<file path="src/rtl/bcd_pkg.sv">
// Shared definitions for the sequential binary-to-BCD converter.
package bcd_pkg;

    localparam int DIGIT_W = 4;

    typedef enum logic [1:0] {
        IDLE  = 2'd0,
        SHIFT = 2'd1,
        DONE  = 2'd2
    } state_e;

    // Decimal digits needed to show the largest unsigned value of bin_w bits.
    function automatic int min_digits(input int bin_w);
        longint unsigned v;
        int n;
        v = (64'd1 << bin_w) - 64'd1;
        n = 0;
        while (v != 64'd0) begin
            v = v / 64'd10;
            n = n + 1;
        end
        if (n == 0) begin
            n = 1;
        end else begin
            n = n;
        end
        return n;
    endfunction

endpackage

</file>
<file path="src/rtl/bcd_digit_adj.sv">
// One double-dabble correction step for a single BCD digit: values >= 5 get +3.
module bcd_digit_adj
    import bcd_pkg::*;
(
    input  logic [DIGIT_W-1:0] digit_in,
    output logic [DIGIT_W-1:0] digit_out
);

    // Correct the digit so the following left shift carries into the next decade.
    always_comb begin
        digit_out = digit_in;
        if (digit_in >= 4'd5) begin
            digit_out = digit_in + 4'd3;
        end else begin
            digit_out = digit_in;
        end
    end

endmodule

</file>
<file path="src/rtl/binary_bcd_seq.sv">
// Iterative double-dabble binary-to-BCD converter, one bit per clock, valid/ready on both sides.
// Optional two's-complement input mode is enabled by defining BCD_SIGNED_EN.
module binary_bcd_seq
    import bcd_pkg::*;
#(
    parameter int BIN_W  = 12,
    parameter int DIGITS = 4
)(
    input  logic                      clk,
    input  logic                      rst_n,
    input  logic [BIN_W-1:0]          in_data,
    input  logic                      in_valid,
    output logic                      in_ready,
    output logic [DIGIT_W*DIGITS-1:0] bcd_out,
    output logic                      bcd_neg,
    output logic                      out_valid,
    input  logic                      out_ready
);

    localparam int BCD_W = DIGIT_W * DIGITS;
    localparam int REG_W = BCD_W + BIN_W;
    localparam int CNT_W = $clog2(BIN_W + 1);

    if (DIGITS < min_digits(BIN_W)) begin : g_digits_check
        $error("binary_bcd_seq: DIGITS too small for BIN_W");
    end

    state_e             state_r;
    state_e             state_nx_s;
    logic [REG_W-1:0]   sr_r;
    logic [REG_W-1:0]   adj_s;
    logic [REG_W-1:0]   shifted_s;
    logic [CNT_W-1:0]   cnt_r;
    logic [BIN_W-1:0]   load_val_s;
    logic               accept_s;
    logic               last_shift_s;

    assign accept_s     = (state_r == IDLE) && in_valid && in_ready;
    assign last_shift_s = (cnt_r == CNT_W'(1));

`ifdef BCD_SIGNED_EN
    logic sign_r;
    // Negative operands convert their magnitude; -2^(BIN_W-1) maps to 2^(BIN_W-1) unsigned.
    assign load_val_s = in_data[BIN_W-1] ? (~in_data + BIN_W'(1)) : in_data;
`else
    assign load_val_s = in_data;
`endif

    for (genvar g = 0; g < DIGITS; g++) begin : g_adj
        bcd_digit_adj u_adj (
            .digit_in  (sr_r [BIN_W + DIGIT_W*g +: DIGIT_W]),
            .digit_out (adj_s[BIN_W + DIGIT_W*g +: DIGIT_W])
        );
    end
    assign adj_s[BIN_W-1:0] = sr_r[BIN_W-1:0];
    assign shifted_s        = adj_s << 1;

    // Next-state selection.
    always_comb begin
        state_nx_s = state_r;
        case (state_r)
            IDLE: begin
                if (accept_s) begin
                    state_nx_s = SHIFT;
                end else begin
                    state_nx_s = IDLE;
                end
            end
            SHIFT: begin
                if (last_shift_s) begin
                    state_nx_s = DONE;
                end else begin
                    state_nx_s = SHIFT;
                end
            end
            DONE: begin
                if (out_ready) begin
                    state_nx_s = IDLE;
                end else begin
                    state_nx_s = DONE;
                end
            end
            default: state_nx_s = IDLE;
        endcase
    end

    // State, datapath and registered handshake outputs.
    always_ff @(posedge clk or negedge rst_n) begin
        if (!rst_n) begin
            state_r   <= IDLE;
            sr_r      <= '0;
            cnt_r     <= '0;
            in_ready  <= 1'b0;
            bcd_out   <= '0;
            bcd_neg   <= 1'b0;
            out_valid <= 1'b0;
`ifdef BCD_SIGNED_EN
            sign_r    <= 1'b0;
`endif
        end else begin
            state_r  <= state_nx_s;
            in_ready <= (state_nx_s == IDLE);
            case (state_r)
                IDLE: begin
                    if (accept_s) begin
                        sr_r  <= {{BCD_W{1'b0}}, load_val_s};
                        cnt_r <= CNT_W'(BIN_W);
`ifdef BCD_SIGNED_EN
                        sign_r <= in_data[BIN_W-1];
`endif
                    end else begin
                        sr_r  <= sr_r;
                        cnt_r <= cnt_r;
                    end
                end
                SHIFT: begin
                    sr_r  <= shifted_s;
                    cnt_r <= cnt_r - CNT_W'(1);
                    // Publish only the final value so bcd_out never shows partial results.
                    if (last_shift_s) begin
                        bcd_out   <= shifted_s[REG_W-1 -: BCD_W];
                        out_valid <= 1'b1;
`ifdef BCD_SIGNED_EN
                        bcd_neg   <= sign_r && (shifted_s[REG_W-1 -: BCD_W] != '0);
`else
                        bcd_neg   <= 1'b0;
`endif
                    end else begin
                        out_valid <= 1'b0;
                    end
                end
                DONE: begin
                    if (out_ready) begin
                        out_valid <= 1'b0;
                    end else begin
                        out_valid <= 1'b1;
                    end
                end
                default: out_valid <= 1'b0;
            endcase
        end
    end

endmodule

</file>
<file path="config.mk">
export PLATFORM = ihp-sg13g2
export DESIGN_NAME = binary_bcd_seq
export DESIGN_NICKNAME = d
export VERILOG_FILES = /design/src/rtl/bcd_pkg.sv /design/src/rtl/bcd_digit_adj.sv /design/src/rtl/binary_bcd_seq.sv
export SDC_FILE = /design/constraint.sdc
export NUM_CORES = 1
export LEC_CHECK = 0
export BUFFER_PORTS_ARGS = -buffer_cell sg13g2_buf_2
export CAP_MARGIN = 20
export CORE_ASPECT_RATIO = 1.2
export CORE_MARGIN = 20
export CORE_UTILIZATION = 57
export DETAILED_ROUTE_END_ITERATION = 16
export GPL_ROUTABILITY_DRIVEN = 0
export MAX_ROUTING_LAYER = Metal4
export PLACE_DENSITY_LB_ADDON = 0.2
export SLEW_MARGIN = 20
export SYNTH_ARGS = -nofsm -noshare
export SYNTH_HDL_FRONTEND = slang
export SYNTH_SLANG_ARGS = --single-unit
</file>
<file path="constraint.sdc">
create_clock -name clk -period 1.2 [get_ports clk]
set_input_delay 0.06 -clock clk [delete_from_list [all_inputs] [get_ports clk]]
set_output_delay 0.06 -clock clk [all_outputs]
set_load 0.05 [all_outputs]
</file>
==> results.py, run 1 <==
metrics = {
    "status": {
        "outcome": "complete, no violations",
    },
    "route": {
        "wirelength_um": 6400,
        "ant_nets": 0,
        "first_pass_iters": 4,
        "wl_per_cell_um": 22.0,
        "viasPerCell": 5.99,
        "drc": 0,
        "vias": 1743,
        "drt_iter0_drc": 57,
    },
    "floorplanning": {
        "die_w_um": 121,
        "nWellTaps": 0,
        "rows": 25,
        "fp.dieH_um": 137,
        "ios": 35,
        "die_area_um2": 16700,
        "initial_core_util_pct": 59.2,
        "core_um2": 7620,
    },
    "clock_network": {
        "cts_tree": "built",
        "cts-buffers-inserted": 9,
        "cts_buffer_depth": 2,
        "clkSinkCount": 52,
        "postCtsSetupBuffers": 0,
        "h-tree-depth": 3,
        "clock_latency_ps": 230,
        "clockRootBuffer": "buf_4",
        "clk_pin_slew_worst_paths_ps": 50,
        "cts_resized": 0,
    },
    "final_layout": {
        "antenna_cells": 0,
        "area_growth_pct": 11.1,
        "fin_nets": 305,
        "drive_gt1_share_pct": 20.6,
    },
    "grt": {
        "grt_use_total_pct": 7.52,
        "antenna_found_initial": 0,
        "grt_pass1_vias": 1774,
        "grt_max_degree": 9,
        "grt_pass1_wl_um": 10200,
        "grt-ovfl-total": 0,
    },
    "logic_synthesis": {
        "netlist_top_cells_count": "52 x dfrbpq_1, 36 x o21ai_1, 26 x mux2_1",
        "synth_top_cell_area_share_pct": 56.5,
        "yosysTopAreaCell": "dfrbpq_1",
        "yosysMostFrequentCell": "dfrbpq_1",
        "syn_nets": 248,
        "synth_seq_cells": 52,
        "avgSynthCellArea_um2": 19.4,
        "ys.flop_type": "dfrbpq_1",
        "synth_area_leaders": "dfrbpq_1 56%, mux2_1 10%, o21ai_1 7.2%",
        "synth.distinct_cells": 28,
        "synth_cells": 232,
        "ys.warnings.count": 1,
        "ys_seq_area_share_pct": 56.5,
        "synth_area_um2": 4510,
    },
    "sta": {
        "rsz0062_at_grt": "no",
        "timing_hold_violations_final": 0,
        "setup_viol": 0,
        "drv_slew": 0,
        "period_share_pct": 90.3,
        "period_needed_ps": 1080,
        "drv_fanout": 0,
        "maxSlewHeadroom_pct": 88.4,
        "fin_skew_ps": 2.29,
        "worst_pin_slew_ps": 291,
        "setup_tns_ps": 0,
        "hold_slack_ps": 56.0,
        "max_freq_mhz": 923,
    },
    "setup_path": {
        "r2r_slack_ps": 120,
        "crit_type": "register to register",
        "cp-end-kind": "register",
        "cpMostUsedCell": "mux2_1",
        "arrival_ps": 1200,
        "cp_data_required_time_ps": 1320,
        "slowest_delay_ps": 250,
        "start_kind": "register",
        "slowest_stage": "nor3_2",
        "path_cells": "nand2_1 -> nor3_2 -> buf_8 -> mux2_1 -> mux2_1",
        "crit_fanout": 8,
    },
    "pwr": {
        "peakVddDrop_mv": 8.32,
        "cellPowerDensity_nw_per_um2": 1250,
        "p_leak_nw": 190,
        "total_power_mw": 6.25,
    },
    "place": {
        "io_buffers": 33,
        "hpwlAfterDp_um": 4990,
    },
    "job": {
        "max_cap_viol_count": 0,
    },
    "hold_path": {
        "hp-class": "input pin to async pin",
    },
}
[kinds of logic after synthesis]
| kind of cell | after synthesis | share of synthesized area, % |
|---|---|---|
| xor+xnor | 3 | 0.965 |
| buf+inv | 26 | 5.51 |
| other cells | 1 | 0.161 |
| flops | 52 | 56.5 |
| compound gates | 55 | 11.5 |
| mux | 33 | 13.6 |
| simple gates | 62 | 11.8 |
[flip-flops by register name, indices dropped and copies added, names as in the netlist]
name	flops
sr_r	28
bcd_out	16
cnt_r	4
state_r	2
in_ready	1
out_valid	1
[layout by cell type, fill, tap and decap left out, types with 8 or more instances in the layout]
cell type and count:
nor2_1 10, a21oi_1 9, buf_4 9, buf_2 40
buf_1 16, mux2_1 26, inv_1 18, a22oi_1 8
dfrbpq_1 52, o21ai_1 36, nand2_1 21
[critical path: cells and delay by family, from the launching register on]
family / cells / cell delay, ps
mux: 2 / 270
simple gates: 2 / 330
flops: 1 / 210
buf+inv: 1 / 170
[stage by stage]
stage          setup slack (ps)  util (%)  std cells  instance area (um^2)
2_1_floorplan              53.1         -        232                  4510
3_3_place_gp                141      63.5        277                  4840
3_5_place_dp               98.8      63.5        277                  4840
4_1_cts                    95.0      65.5        290                  4990
5_1_grt                    20.9      65.7        291                  5010
6_report                    116      65.7        291                  5010
[what timing repair did]
| item | CTS | global route |
|---|---|---|
| endpoints found under the setup margin | 0 | 0 |
| hold buffers | 0 | 1 |
| hold endpoints to repair | 0 | 1 |
[path summary, 6_finish.rpt]
path	from	end	depth (start not counted)
max in group asynchronous	rst_n	sr_r[16]	3
worst min register to register	bcd_out[5]	bcd_out[5]	2
worst min-delay path	rst_n	out_valid	1
min in group clk	out_ready	state_r[1]	3
worst max-delay path	in_ready	sr_r[11]	5
worst max register to register	in_ready	sr_r[11]	5
[layout make-up]
class / count / area, um^2
Clock buffer: 9 / 131
Clock inverter: 4 / 21.8
Inverter: 14 / 76.2
Fill cell: 385 / 2610
Timing Repair Buffer: 58 / 519
Tie cell: 1 / 7.26
Multi-Input combinational cell: 153 / 1710
Sequential cell: 52 / 2550
[per-layer routing]
metal,global-route usage [%],routed length [um]
Metal5,-,0
Metal4,0,147
Metal3,8.47,2720
Metal2,13.9,3540
[where the power goes]
group          internal, mW  switching (mW)
registers              3.25           0.325
clock network         0.286           0.355
logic                 0.904            1.13
total                  4.44            1.81
Power figures use the tool's default switching activity.
==> run 2: changes to the inputs <==
==> constraint.sdc (replaced) <==
create_clock -name clk -period 1.01 [get_ports clk]
set_input_delay 0.0505 -clock clk [delete_from_list [all_inputs] [get_ports clk]]
set_output_delay 0.0505 -clock clk [all_outputs]
set_load 0.05 [all_outputs]
==> run 2 against run 1 <==
Global-route usage up 0.52 points. Via count up 2.9%. Register-to-register slack worse by 110 ps. Sequential power up 19%. Fmax up 8.0%. Power up 22%. Largest cell class unchanged.
==> results.py, run 2 (synthesized netlist as in run 1, its figures left out) <==
metrics = {
    "pwr": {
        "total_power_mw": 7.62,
        "p_leak_nw": 181,
        "cellPowerDensity_nw_per_um2": 1480,
        "peakVddDrop_mv": 9.92,
    },
    "final_layout": {
        "num-fill-cells": 387,
        "largest_reg_flops": 28,
        "finish.utilization_pct": 67.7,
        "area_growth_pct": 14.4,
        "final_common_cell": "dfrbpq_1",
        "antenna_cells": 0,
        "fin_cells": 299,
        "fin_nets": 313,
        "final_cell_mix": "51 x dfrbpq_1, 40 x buf_2, 36 x o21ai_1, 26 x mux2_1, 20 x nand2_1",
        "biggestRegsByFlops": "sr_r: 28 flops, bcd_out: 16 flops, cnt_r: 4 flops",
        "largest-register": "sr_r",
        "drive_gt1_share_pct": 23.7,
    },
    "route": {
        "drt_iter0_drc": 98,
        "wirelength_um": 6930,
        "vias": 1794,
        "drc": 0,
        "first_pass_iters": 4,
        "viasPerCell": 6.00,
        "wl_per_cell_um": 23.2,
        "ant_nets": 0,
    },
    "setup_path": {
        "cp_data_required_time_ps": 1130,
        "crit_type": "register to register",
        "start_kind": "register",
        "r2r_slack_ps": 7,
        "crit_fanout": 5,
        "arrival_ps": 1120,
        "cp-end-kind": "register",
        "reg2regPathDepth": 5,
    },
    "clock_network": {
        "h-tree-depth": 3,
        "cts_tree": "built",
        "clockRootBuffer": "buf_4",
        "clkSinkCount": 52,
        "clock_latency_ps": 240,
        "cts-buffers-inserted": 9,
        "cts-hold-fix-buffers": 0,
        "cts_buffer_depth": 2,
        "clk_pin_slew_worst_paths_ps": 50,
    },
    "sta": {
        "worst_pin_slew_ps": 200,
        "max_freq_mhz": 997,
        "setup_viol": 0,
        "maxSlewHeadroom_pct": 92.0,
        "fin_skew_ps": 5.87,
        "period_needed_ps": 1000,
        "drv_slew": 0,
        "timing_hold_violations_final": 0,
        "drv_fanout": 0,
        "period_share_pct": 99.3,
    },
    "grt": {
        "grt_max_degree": 9,
        "antenna_found_initial": 0,
        "grt-ovfl-total": 0,
        "grt_pass1_wl_um": 10900,
        "grt_pass1_vias": 1799,
        "grt_use_total_pct": 8.05,
    },
    "floorplanning": {
        "ios": 35,
        "core_um2": 7620,
        "fp.dieH_um": 137,
        "rows": 25,
        "die_area_um2": 16700,
        "die_w_um": 121,
        "initial_core_util_pct": 59.2,
        "nWellTaps": 0,
    },
    "place": {
        "numPlacedInstances": 279,
        "hpwlAfterDp_um": 5230,
        "io_buffers": 33,
    },
    "job": {
        "max_cap_viol_count": 0,
    },
    "status": {
        "outcome": "complete, no violations",
    },
    "hold_path": {
        "hp-class": "input pin to register",
        "hold_depth": 3,
    },
}
==> run 2: routing by layer <==
| layer | routed length, um | GRT usage [%] |
|---|---|---|
| Metal5 | 0 | - |
| Metal2 | 4050 | 15.5 |
| Metal4 | 47 | 0 |
| Metal3 | 2840 | 8.52 |
==> run 2: stage by stage <==
stage	instance area (um^2)	hold slack (ps)	worst slack, ps	TNS (ps)
2_1_floorplan	4520	148	-46.0	-322
4_1_cts	5070	10.9	3.96	0
3_5_place_dp	4920	257	5.78	0
6_report	5160	5.79	6.87	0
5_1_grt	5160	18.3	-27.4	-112
3_3_place_gp	4920	229	64.9	0
==> run 2: area by class of cell <==
type | instances | area, um^2 | area share (%)
tie | 1 | 7.26 | 0.141
sequential | 52 | 2550 | 49.4
clock buffer | 9 | 131 | 2.53
clock inverter | 4 | 21.8 | 0.422
inverter | 14 | 76.2 | 1.48
multi-input combinational | 153 | 1730 | 33.5
timing repair buffer | 66 | 646 | 12.5
==> run 2: what timing repair did <==
item	4_1_cts	5_1_grt
setup buffers	0	7
setup endpoints to repair	0	22
resized for setup	0	6
==> run 2: report_power, final <==
group,internal (mW),switching [mW]
Sequential,3.86,0.399
Clock,0.340,0.436
Combinational,1.18,1.40
Total,5.38,2.23
==> run 2: path summary, 6_finish.rpt <==
kind / end / start
worst max-delay path: bcd_out[4] / state_r[0]
min in group asynchronous: sr_r[0] / rst_n
max in group asynchronous: bcd_out[0] / rst_n
worst min register to register: bcd_out[9] / bcd_out[9]
worst max register to register: bcd_out[4] / state_r[0]
worst min-delay path: sr_r[0] / in_data[0]
==> run 2: worst max-delay path, cell delays in order (launching register included) <==
cell and delay, ps:
dfrbpq_1 200, nor2b_2 120, nand4_1 160, buf_4 130, buf_1 120, mux2_2 150
